File: config.mk
export PLATFORM = asap7
export DESIGN_NAME = chan_packet_pulse_wr_sched
export DESIGN_NICKNAME = d
export VERILOG_FILES = /design/src/rtl/chan_packet_pulse_wr_sched.sv
export SDC_FILE = /design/constraint.sdc
export NUM_CORES = 1
export LEC_CHECK = 0
export BUFFER_PORTS_ARGS = -buffer_cell BUFx2_ASAP7_75t_R
export CAP_MARGIN = 20
export CORE_MARGIN = 2
export CORE_UTILIZATION = 50
export CORNER = BC
export DETAILED_ROUTE_END_ITERATION = 16
export PLACE_DENSITY = 0.95
export SYNTH_ARGS = -nofsm -noshare
export SYNTH_HDL_FRONTEND = slang
export SYNTH_SLANG_ARGS = --single-unit
File: constraint.sdc
# times in ps, capacitances in fF
create_clock -name user_clk -period 520 [get_ports user_clk]
set_input_delay 26 -clock user_clk [delete_from_list [all_inputs] [get_ports user_clk]]
set_output_delay 26 -clock user_clk [all_outputs]
set_load 10 [all_outputs]
File: src/rtl/chan_packet_pulse_wr_sched.sv
// Round-robin write scheduler for the chan_packet pulse BRAM.
// Grants one requester per cycle, registers the BRAM write one cycle later,
// and publishes the committed write pointer with half-buffer status flags.
module chan_packet_pulse_wr_sched #(
    parameter int NREQ = 4,
    parameter int DW   = 64,
    parameter int AW   = 12
) (
    input  logic                 user_clk,
    input  logic                 user_rst_n,
    input  logic                 run,
    input  logic                 clear,
    input  logic                 half_ack,
    input  logic [NREQ-1:0]      req_valid,
    input  logic [NREQ*DW-1:0]   req_data,
    output logic [NREQ-1:0]      req_ready,
    output logic                 bram_we,
    output logic [AW-1:0]        bram_addr,
    output logic [DW-1:0]        bram_din,
    output logic [31:0]          pulses_addr
);

    localparam int IW = (NREQ > 1) ? $clog2(NREQ) : 1;
    localparam logic [IW-1:0] LAST   = IW'(NREQ - 1);
    localparam logic [IW:0]   NREQ_W = (IW + 1)'(NREQ);

    logic [NREQ-1:0][DW-1:0] req_word;
    logic [IW-1:0]           rr_last;
    logic [IW-1:0]           grant_idx;
    logic                    grant_any;
    logic                    xfer;
    logic [AW-1:0]           wr_ptr;
    logic                    pending, overflow, ack_q;
    logic                    ack_rise, half_done;
    logic                    pend_nxt, ovf_nxt;
    logic [AW-1:0]           commit_ptr;
    logic [31:0]             status_nxt;

    assign req_word = req_data;

    // Rotating priority search starting just after the last winner
    always_comb begin
        logic [IW:0] cand;
        grant_any = 1'b0;
        grant_idx = rr_last;
        cand      = '0;
        for (int k = 1; k <= NREQ; k++) begin
            cand = {1'b0, rr_last} + (IW + 1)'(k);
            if (cand >= NREQ_W) cand = cand - NREQ_W;
            if (!grant_any && req_valid[cand[IW-1:0]]) begin
                grant_any = 1'b1;
                grant_idx = cand[IW-1:0];
            end
        end
    end

    // Ready is gated by reset too, so every output reads 0 while reset is held
    assign xfer = grant_any & run & ~clear & user_rst_n;

    // One-hot ready toward the winning requester
    always_comb begin
        req_ready = '0;
        if (xfer) req_ready[grant_idx] = 1'b1;
    end

    // A half completes when the registered write lands on the last word of either half
    assign half_done = bram_we & (&bram_addr[AW-2:0]);
    assign ack_rise  = half_ack & ~ack_q;

    // Ack is applied first so a simultaneous completion re-arms pending without overflow
    always_comb begin
        pend_nxt = pending;
        ovf_nxt  = overflow;
        if (ack_rise) pend_nxt = 1'b0;
        if (half_done) begin
            if (pend_nxt) ovf_nxt = 1'b1;
            pend_nxt = 1'b1;
        end
    end

    // Status follows committed writes only, not the speculative wr_ptr
    assign commit_ptr = bram_we ? (bram_addr + AW'(1)) : pulses_addr[AW-1:0];
    assign status_nxt = {ovf_nxt, pend_nxt, commit_ptr[AW-1], (29 - AW)'(0), commit_ptr};

    // Write pipeline, arbitration history and status registers
    always_ff @(posedge user_clk) begin
        if (!user_rst_n) begin
            bram_we     <= 1'b0;
            bram_addr   <= '0;
            bram_din    <= '0;
            wr_ptr      <= '0;
            rr_last     <= LAST;
            pending     <= 1'b0;
            overflow    <= 1'b0;
            pulses_addr <= '0;
            ack_q       <= 1'b0;
        end else begin
            ack_q <= half_ack;
            if (clear) begin
                bram_we     <= 1'b0;
                bram_addr   <= '0;
                bram_din    <= '0;
                wr_ptr      <= '0;
                rr_last     <= LAST;
                pending     <= 1'b0;
                overflow    <= 1'b0;
                pulses_addr <= '0;
            end else begin
                bram_we <= xfer;
                if (xfer) begin
                    bram_addr <= wr_ptr;
                    bram_din  <= req_word[grant_idx];
                    wr_ptr    <= wr_ptr + AW'(1);
                    rr_last   <= grant_idx;
                end
                pending     <= pend_nxt;
                overflow    <= ovf_nxt;
                pulses_addr <= status_nxt;
            end
        end
    end

endmodule
==> reports/metrics.yaml, run 1 <==
first_pass_iters: 4
worstRegToRegCells: 9
grtUsageTotal_pct: 12.19
overflow: 0
numPortBuffers: 360
area_delta_synth_final_pct: 32.31
synth_cells: 841
reg2reg_slack_ps: 213
status: "completed"
setup_viol: 0
tns_ps: 0
slew_violations: 0
grt_max_degree: 70
cts_resized: 0
clkPwrFrac_pct: 28.9
avgViaCountPerCell: 7.342
syn_area_um2: 95.46
cts_made_buffers: 9
rr_endpoint: "bram_din[38]$_SDFFE_PP0P_"
fin_crit_ps: 364.8
hold_viol: 0
hp-start: "req_data[87]"
p_total_mw: 0.8560
power.switching_mw: 0.2754
slew_headroom_pct: 35.66
fin_hold_ws_ps: 2.318
gp_congestion: 0.5993
reg2reg_from: "rr_last[0]$_SDFFE_PP1P_"
finalClockSkew_ps: 5.167
diodes: 0
initial_core_util_pct: 51.55
placedCellCount: 1236
clock-sinks: 106
swShare_pct: 32.17
rsz0062_at_grt: "no"
period_share_pct: 70.15
cts-root-buf: "BUFx4"
drive_gt1_share_pct: 54.37
ys.flop_type: "DFFHQNx1"
clk_latency_ps: 52
internal_power_mw: 0.5806
p_seq_share_pct: 38.4
cp-start-kind: "flop"
whs_path_depth: 3
critPathRequiredTime_ps: 494
finalWirelength_um: 3364
worstSetupPathType: "reg2out"
synth_seq_cells: 106
power.density_nw_per_um2: 6778
synth-warning-count: 1
seqCellArea_um2: 30.91
hold_path_class: "in2reg"
nNetsFinal: 1461
routedWlPerCell_um: 2.586
fin_cells: 1301
clock.fmax_mhz: 2741
die_w_um: 17.82
cts_post_setup_buffers_inserted: 0
yosysSeqAreaShare_pct: 32.38
first_iter_violations: 323
grt_pass1_wl_um: 4915
vdd_drop_max_uv: 2441
cts_tree: "done"
power_frac_comb_pct: 32.7
coreArea_um2: 185.2
detail-route-antenna-nets: 0
clock_path_buffers: 2
async_flop_share_pct: 0
crit_fanout: 44
nFillCells: 852
max_cap_viol_count: 0
cts_max_level: 3
worst_setup_path_end_kind: "output port"
syn_area_per_cell_um2: 0.1135
grt_pass1_vias: 8613
ys_types: 33
clk_pin_slew_ps: 27
ios: 378
die_area_um2: 317.4
std_cell_rows: 50
power.leakage_nw: 85.90
min_to: "bram_din[23]$_SDFFE_PP0P_"
multi_input_area_um2: 53.10
vias: 9552
drcViolationCount: 0
detailed_place_hpwl_um: 2666
die_h_um: 17.82
tightest_slew_ps: 205.9
cp.arrival_ps: 339
[metal layers]
| metal | vias up | track usage, % | wire length [um] |
|---|---|---|---|
| M1 | 3572 | - | - |
| M2 | 4673 | 23.51 | 976 |
| M3 | 1057 | 21.14 | 1376 |
| M4 | 244 | 8.328 | 667 |
| M5 | 2 | 7.629 | 340 |
| M6 | 4 | 0.1338 | 3 |
| M7 | - | 0 | 0 |
[cell usage in the layout, fill, tap and decap left out, types with 3 or more instances in the layout]
master / Yosys / final
BUFx2: 82 / 409
OR3x1: 8 / 8
AND4x1: 36 / 36
OAI21x1: 8 / 8
OR2x2: 46 / 46
TIELOx1: 1 / 17
OA21x2: 31 / 31
BUFx3: 5 / 7
OR4x1: 15 / 15
OA211x2: 16 / 16
AO221x1: 32 / 32
INVx1: 108 / 108
XNOR2x2: 10 / 10
BUFx4: 0 / 9
AO21x1: 106 / 106
AND3x1: 69 / 69
AND2x2: 107 / 107
NAND2x1: 8 / 8
AO32x1: 25 / 25
AO22x1: 3 / 3
DFFHQNx1: 106 / 106
BUFx24: 0 / 3
[synthesized netlist by cell type (10+ instances only)]
| cell type | n | area [um2] |
|---|---|---|
| AND2x2 | 107 | 9.360 |
| AND3x1 | 69 | 6.036 |
| AND4x1 | 36 | 3.674 |
| AO21x1 | 106 | 9.273 |
| AO221x1 | 32 | 4.666 |
| AO32x1 | 25 | 2.916 |
| BUFx2 | 82 | 5.978 |
| DFFHQNx1 | 106 | 30.91 |
| INVx1 | 108 | 4.724 |
| OA211x2 | 16 | 1.866 |
| OA21x2 | 31 | 3.164 |
| OR2x2 | 46 | 4.024 |
| OR4x1 | 15 | 1.531 |
| XNOR2x2 | 10 | 1.604 |
[cells by family (layout without fill, tap and decap cells)]
logic type / Yosys count / count (layout) / synth area share, %
and+or+nand+nor: 302 / 302 / 28.99
AOI/OAI and AO/OA: 224 / 224 / 24.77
buffers and inverters: 197 / 541 / 11.94
DFF: 106 / 106 / 32.38
xor gates and xnor gates: 11 / 11 / 1.863
other: 1 / 17 / 0.04582
[stage by stage]
| step | setup slack [ps] | area [um2] | util, % |
|---|---|---|---|
| floorplan | 298.0 | 96.16 | - |
| global placement | 186.0 | 119.4 | 64.48 |
| detailed placement | 181.4 | 119.4 | 64.48 |
| CTS | 159.6 | 126.1 | 68.09 |
| global route | 148.4 | 126.3 | 68.20 |
| finish | 155.2 | 126.3 | 68.20 |
[final cells by class]
cell class / instances / area share, %
timing repair buffer: 417 / 24.21
clock inverter: 4 / 0.8659
multi-input combinational: 537 / 42.05
tie: 17 / 0.5888
inverter: 108 / 3.740
tap: 100 / 2.309
sequential: 106 / 24.47
clock buffer: 12 / 1.766
[flip-flops by register name, indices dropped and copies added (netlist names)]
signal	flops
bram_din	64
bram_addr	12
rr_last	2
wr_ptr	12
bram_we	1
pulses_addr	14
ack_q	1
[power groups by stage]
stage / combinational, mW / sequential, mW / clock [mW]
2_1_floorplan: 0.205 / 0.340 / 0
3_3_place_gp: 0.267 / 0.341 / 0
3_5_place_dp: 0.269 / 0.341 / 0
4_1_cts: 0.277 / 0.329 / 0.247
5_1_grt: 0.289 / 0.329 / 0.256
6_report: 0.280 / 0.329 / 0.247
[worst max-delay path, stage by stage, from the launching register on]
cell	delay, ps
DFFHQNx1	54
NAND2x1	19
AO21x1	15
BUFx3	29
AND2x2	48
AND3x1	51
BUFx2	38
[repair_timing]
item	CTS	global route
hold buffers	46	3
hold endpoints to repair	25	3
setup endpoints to repair	0	0
[how the worst max path moves through the flow]
stage / from / endpoint / slack [ps] / cells after the start
after floorplan: rr_last[0]$_SDFFE_PP1P_ / req_ready[1] / 298 / 6
after global placement: req_valid[3] / bram_din[26]$_SDFFE_PP0P_ / 186 / 8
after detailed placement: req_valid[3] / bram_din[29]$_SDFFE_PP0P_ / 181 / 8
after CTS: rr_last[0]$_SDFFE_PP1P_ / req_ready[3] / 160 / 5
after global routing: rr_last[0]$_SDFFE_PP1P_ / req_ready[3] / 148 / 5
final: rr_last[0]$_SDFFE_PP1P_ / req_ready[3] / 155 / 6
(Power assumes the default switching activity.)
==> inputs of run 2 (changes only) <==
--- a/config.mk
+++ b/config.mk
@@ -8,10 +8,10 @@
 export BUFFER_PORTS_ARGS = -buffer_cell BUFx2_ASAP7_75t_R
 export CAP_MARGIN = 20
 export CORE_MARGIN = 2
-export CORE_UTILIZATION = 50
+export CORE_UTILIZATION = 43
 export CORNER = BC
 export DETAILED_ROUTE_END_ITERATION = 16
-export PLACE_DENSITY = 0.95
+export PLACE_DENSITY = 0.89
 export SYNTH_ARGS = -nofsm -noshare
 export SYNTH_HDL_FRONTEND = slang
 export SYNTH_SLANG_ARGS = --single-unit
==> constraint.sdc (replaced) <==
# times in ps, capacitances in fF
create_clock -name user_clk -period 300 [get_ports user_clk]
set_input_delay 15 -clock user_clk [delete_from_list [all_inputs] [get_ports user_clk]]
set_output_delay 15 -clock user_clk [all_outputs]
set_load 10 [all_outputs]
==> run 2 against run 1 <==
Clock power increased by 38%. Wire length increased by 2.9%. Sequential power increased by 73%. Setup slack got worse by 150 ps. Critical endpoint is now req_ready[1].
==> reports/metrics.yaml, run 2 (synthesis results as in run 1) <==
slew_violations: 0  # unchanged
finalClockSkew_ps: 3.766  # -1.401 ps
p_total_mw: 1.423  # +66%
final_cell_mix: "BUFx2, INVx1, AND2x2"
finalWirelength_um: 3462  # +2.9%
fin_crit_ps: 291.7
first_pass_iters: 4  # unchanged
crit_chain: "NAND2x1 > AO21x1 > NAND2x2 > BUFx6f > AND3x1 > BUFx2"
vias: 9815  # +2.8%
detailed_place_hpwl_um: 2652  # -0.50%
m4WireLength_um: 612  # -8.2%
cts_tree: "done"
clock_path_buffers: 2  # unchanged
clkPwrFrac_pct: 24.0  # -4.9 points
first_iter_violations: 360  # +11%
area_delta_synth_final_pct: 36.49
coreArea_um2: 215.7  # +17%
clk_pin_slew_ps: 27  # about the same
vdd_drop_max_uv: 3920  # +61%
final_common_cell: "BUFx2"
fin_util_pct: 60.39  # -7.8 points
biggestRegsByFlops: "bram_din: 64 flops, pulses_addr: 14 flops"
worstSetupPathType: "reg2out"
initial_core_util_pct: 44.25  # -7.3 points
slowest_stage: "DFFHQNx1"
overflow: 0  # unchanged
swShare_pct: 33.63  # +1.5 points
worst_setup_path_end_kind: "output port"
cts-root-buf: "BUFx4"
cts_max_level: 3  # unchanged
max_cap_viol_count: 0  # unchanged
grt_max_degree: 70  # unchanged
power.switching_mw: 0.4785  # +74%
setup_viol: 0  # unchanged
fin_ws_ps: 8.252  # -147.0 ps
grt_pass1_wl_um: 5019  # +2.1%
std_cell_rows: 54  # +8.0%
die_area_um2: 357.2  # +13%
avgViaCountPerCell: 7.143  # -2.7%
cts_made_buffers: 9  # unchanged
wl_m2_um: 1066  # +9.2%
largest_register: "bram_din"
clock-sinks: 106  # unchanged
cpPeakStageDelay_ps: 53  # about the same
period_share_pct: 97.25
tns_ps: 0  # unchanged
post-route-cell-area_um2: 130.3  # +3.2%
die_h_um: 18.90  # +6.1%
hold_viol: 0  # unchanged
drcViolationCount: 0  # unchanged
diodes: 0  # unchanged
largest_reg_flops: 64  # unchanged
place_ws_ps: 60.75  # -120.6 ps
cts_post_setup_buffers_inserted: 0  # unchanged
power.leakage_nw: 88.77  # +3.3%
drive_gt1_share_pct: 56.79  # +2.4 points
cp.arrival_ps: 277  # -62 ps
nNetsFinal: 1526  # +4.4%
hold_path_class: "in2reg"
grtUsageTotal_pct: 11.06  # -1.1 points
routedWlPerCell_um: 2.520  # -2.6%
numPortBuffers: 360  # unchanged
dpl-instance-area_um2: 120.6  # +0.98%
ios: 378  # unchanged
die_w_um: 18.90  # +6.1%
power_frac_comb_pct: 35.9  # +3.2 points
detail-route-antenna-nets: 0  # unchanged
status: "completed"
critPathRequiredTime_ps: 285  # -209 ps
route.m3.wl_um: 1422  # +3.3%
cp-start-kind: "flop"
rsz0062_at_grt: "no"
clk_latency_ps: 50  # -2 ps
tightest_slew_ps: 153.1  # -52.80 ps
power.density_nw_per_um2: 10920  # +61%
nFillCells: 1017  # +19%
slew_headroom_pct: 52.16  # +16 points
grt_pass1_vias: 8729  # +1.3%
p_seq_share_pct: 40.0  # +1.6 points
gp_congestion: 0.5926  # -1.1%
internal_power_mw: 0.9443  # +63%
crit_fanout: 69  # +57%
clock.fmax_mhz: 3428
run 2: cell types whose count changed in the layout (fill, tap and decap cells not counted), sizes merged:
cell / before / now
BUF: 429 / 493
INV: 109 / 113
CKINVDC: 3 / 0
run 2: repair_timing:
action                                  CTS  global route
hold buffers                             98             8
endpoints found under the setup margin    0             1
gates resized for setup                   0             1
endpoints found under the hold margin    49             6
run 2: area by class of cell:
| class | instances | area [um2] | share of cell area (%) |
|---|---|---|---|
| clock buffers | 11 | 1.473 | 1.130 |
| clock inverters | 5 | 0.5103 | 0.3917 |
| inverters | 108 | 4.724 | 3.626 |
| multi-input cells | 537 | 53.11 | 40.77 |
| flip-flops and latches | 106 | 30.91 | 23.72 |
| well taps | 108 | 3.149 | 2.417 |
| tie cells | 17 | 0.7436 | 0.5707 |
| repair buffers | 482 | 35.66 | 27.37 |
run 2: final timing paths:
check | slack, ps | from | endpoint | cells after the start
setup / recovery | 8 | rr_last[0]$_SDFFE_PP1P_ | req_ready[1] | 6
hold / removal | 3 | req_data[177] | bram_din[49]$_SDFFE_PP0P_ | 4
setup reg to reg | 29 | rr_last[0]$_SDFFE_PP1P_ | bram_din[22]$_SDFFE_PP0P_ | 8
hold reg to reg | 37 | pulses_addr[31]$_SDFFE_PP0P_ | pulses_addr[31]$_SDFFE_PP0P_ | 1
run 2: stage by stage:
step                      hold slack (ps)  std cells
after floorplan                     17.15        857
after global placement              30.51       1252
after detailed placement            30.66       1252
after CTS                         0.01292       1366
after global routing              -0.1019       1374
final                               2.915       1374
run 2: layer usage:
layer	track usage (%)	share of wire, %
M5	7.356	10
M3	18.55	41
M2	22.44	31
M7	0	0.029
M6	0	0.058
M4	6.846	18
run 2: power groups by stage:
| stage | clock [mW] | combinational, mW | sequential [mW] |
|---|---|---|---|
| 6_report | 0.342 | 0.511 | 0.570 |
| 4_1_cts | 0.345 | 0.502 | 0.569 |
| 3_3_place_gp | 0 | 0.467 | 0.591 |
| 3_5_place_dp | 0 | 0.469 | 0.591 |
| 2_1_floorplan | 0 | 0.355 | 0.590 |
| 5_1_grt | 0.360 | 0.526 | 0.571 |
run 2: worst max-delay path, delay by kind of cell, from the launching register on:
family / cells / cell delay, ps
buf+inv: 2 / 45
simple gates: 3 / 58
compound gates: 1 / 23
flops: 1 / 53
==> inputs of run 3 (changes only) <==
--- a/config.mk
+++ b/config.mk
@@ -7,11 +7,11 @@
 export LEC_CHECK = 0
 export BUFFER_PORTS_ARGS = -buffer_cell BUFx2_ASAP7_75t_R
 export CAP_MARGIN = 20
-export CORE_MARGIN = 2
-export CORE_UTILIZATION = 43
+export CORE_MARGIN = 0.5
+export CORE_UTILIZATION = 50
 export CORNER = BC
 export DETAILED_ROUTE_END_ITERATION = 16
-export PLACE_DENSITY = 0.89
+export PLACE_DENSITY = 0.95
 export SYNTH_ARGS = -nofsm -noshare
 export SYNTH_HDL_FRONTEND = slang
 export SYNTH_SLANG_ARGS = --single-unit
==> constraint.sdc (replaced) <==
# times in ps, capacitances in fF
create_clock -name user_clk -period 360 [get_ports user_clk]
set_input_delay 18 -clock user_clk [delete_from_list [all_inputs] [get_ports user_clk]]
set_output_delay 18 -clock user_clk [all_outputs]
set_load 10 [all_outputs]
==> run 3 against run 2 <==
Utilization rose by 6.6 points. Sequential power fell by 17%. Register-to-register slack improved by 52 ps. Final cell count fell by 3.4%. Combinational power fell by 20%. Clock skew rose by 0.65 ps. Setup slack improved by 39 ps. Hold slack got worse by 0.47 ps. Highest routed layer is now M5.
==> reports/metrics.yaml, run 3 (synthesis results as in run 1) <==
vias: 9408  # -4.1%
overflow: 0  # unchanged
power.leakage_nw: 86.32  # -2.8%
cts_max_level: 3  # unchanged
drive_gt1_share_pct: 55.27  # -1.5 points
ios: 378  # unchanged
nFillCells: 824  # -19%
routedWlPerCell_um: 2.103  # -17%
rsz0062_at_grt: "no"
grt_max_degree: 53  # -24%
cts_post_setup_buffers_inserted: 0  # unchanged
critPathRequiredTime_ps: 342  # +57 ps
crit_fanout: 31  # -55%
tns_ps: 0  # unchanged
biggestRegsByFlops: "bram_din: 64 flops, pulses_addr: 14 flops"
finalClockSkew_ps: 4.420  # +0.6540 ps
fin_crit_ps: 312.9
clk_pin_slew_ps: 23  # -3 ps
die_w_um: 14.82  # -22%
clock.fmax_mhz: 3196
initial_core_util_pct: 50.34  # +6.1 points
final_common_cell: "BUFx2"
first_iter_violations: 338  # -6.1%
clk_latency_ps: 51  # about the same
power.density_nw_per_um2: 9170  # -16%
avgViaCountPerCell: 7.090  # -0.75%
worst_setup_path_end_kind: "output port"
diodes: 0  # unchanged
std_cell_rows: 51  # -5.6%
hold_path_class: "in2reg"
cts_made_buffers: 9  # unchanged
cp.arrival_ps: 295  # +18 ps
placedCellCount: 1242  # -0.80%
hold_viol: 0  # unchanged
area_delta_synth_final_pct: 33.07
grt_pass1_wl_um: 4189  # -17%
largest_register: "bram_din"
cts-root-buf: "BUFx4"
die_h_um: 14.82  # -22%
tightest_slew_ps: 137.7  # -15.35 ps
grtUsageTotal_pct: 15.08  # +4.0 points
slew_violations: 0  # unchanged
die_area_um2: 219.5  # -39%
cts_resized: 0  # unchanged
nNetsFinal: 1485  # -2.7%
detailed_place_hpwl_um: 2074  # -22%
max_cap_viol_count: 0  # unchanged
first_pass_iters: 4  # unchanged
vdd_drop_max_uv: 3294  # -16%
clock-sinks: 106  # unchanged
numPortBuffers: 360  # unchanged
clock_path_buffers: 2  # unchanged
setup_viol: 0  # unchanged
detail-route-antenna-nets: 0  # unchanged
coreArea_um2: 189.6  # -12%
period_share_pct: 86.92
drcViolationCount: 0  # unchanged
cp-start-kind: "flop"
worstSetupPathType: "reg2out"
finalWirelength_um: 2791  # -19%
gp_congestion: 0.5905  # -0.35%
fin_cells: 1327  # -3.4%
status: "completed"
final_cell_mix: "BUFx2, INVx1, AND2x2"
largest_reg_flops: 64  # unchanged
grt_pass1_vias: 8839  # +1.3%
cts_tree: "done"
slew_headroom_pct: 56.96  # +4.8 points
[run 3: per-stage QoR]
stage	total power [mW]	hold WS, ps	worst slack, ps	util [%]	area (um2)
2_1_floorplan	0.7876	20.15	138.1	-	96.16
3_3_place_gp	0.8767	33.49	87.77	63.18	119.8
3_5_place_dp	0.8799	33.46	82.15	63.18	119.8
4_1_cts	1.159	0.06156	49.76	66.91	126.9
5_1_grt	1.189	0.4563	39.66	66.99	127.0
6_report	1.165	2.446	47.10	66.99	127.0
[run 3: cell type report]
class	instances	area (um2)	share of cell area, %
clock buffers	11	1.473	1.159
repair buffers	441	32.38	25.49
clock inverters	5	0.7144	0.5624
multi-input cells	537	53.10	41.80
well taps	102	2.974	2.342
tie cells	17	0.7436	0.5854
inverters	108	4.724	3.719
flip-flops and latches	106	30.91	24.33
[run 3: critical path: stages (launching register included)]
cell and delay [ps]:
DFFHQNx1 54, NAND2x1 19, OA211x2 24, OA21x2 39
BUFx3 40, AND3x1 26, BUFx2 26
[run 3: timing repair]
item                                    4_1_cts  5_1_grt
hold buffers                                 67        2
hold endpoints to repair                     48        2
endpoints found under the setup margin        0        0
[run 3: layer usage]
layer	global-route usage, %	vias up	wire (um)
M6	0	0	0
M5	5.558	0	164
M4	6.327	229	533
M7	0	-	0
M3	29.39	983	1264
M1	-	3618	-
M2	32.56	4578	829
[run 3: where the power goes]
part	internal, mW	switching [mW]
sequential	0.467	0.00784
clock	0.116	0.166
combinational	0.192	0.216
[run 3: final timing paths]
kind / startpoint / end / slack, ps / depth (start not counted)
worst max-delay path: rr_last[0]$_SDFFE_PP1P_ / req_ready[0] / 47 / 6
worst min-delay path: req_data[202] / bram_din[10]$_SDFFE_PP0P_ / 2 / 4
worst max register to register: rr_last[0]$_SDFFE_PP1P_ / bram_din[21]$_SDFFE_PP0P_ / 81 / 8
worst min register to register: pulses_addr[31]$_SDFFE_PP0P_ / pulses_addr[31]$_SDFFE_PP0P_ / 37 / 1
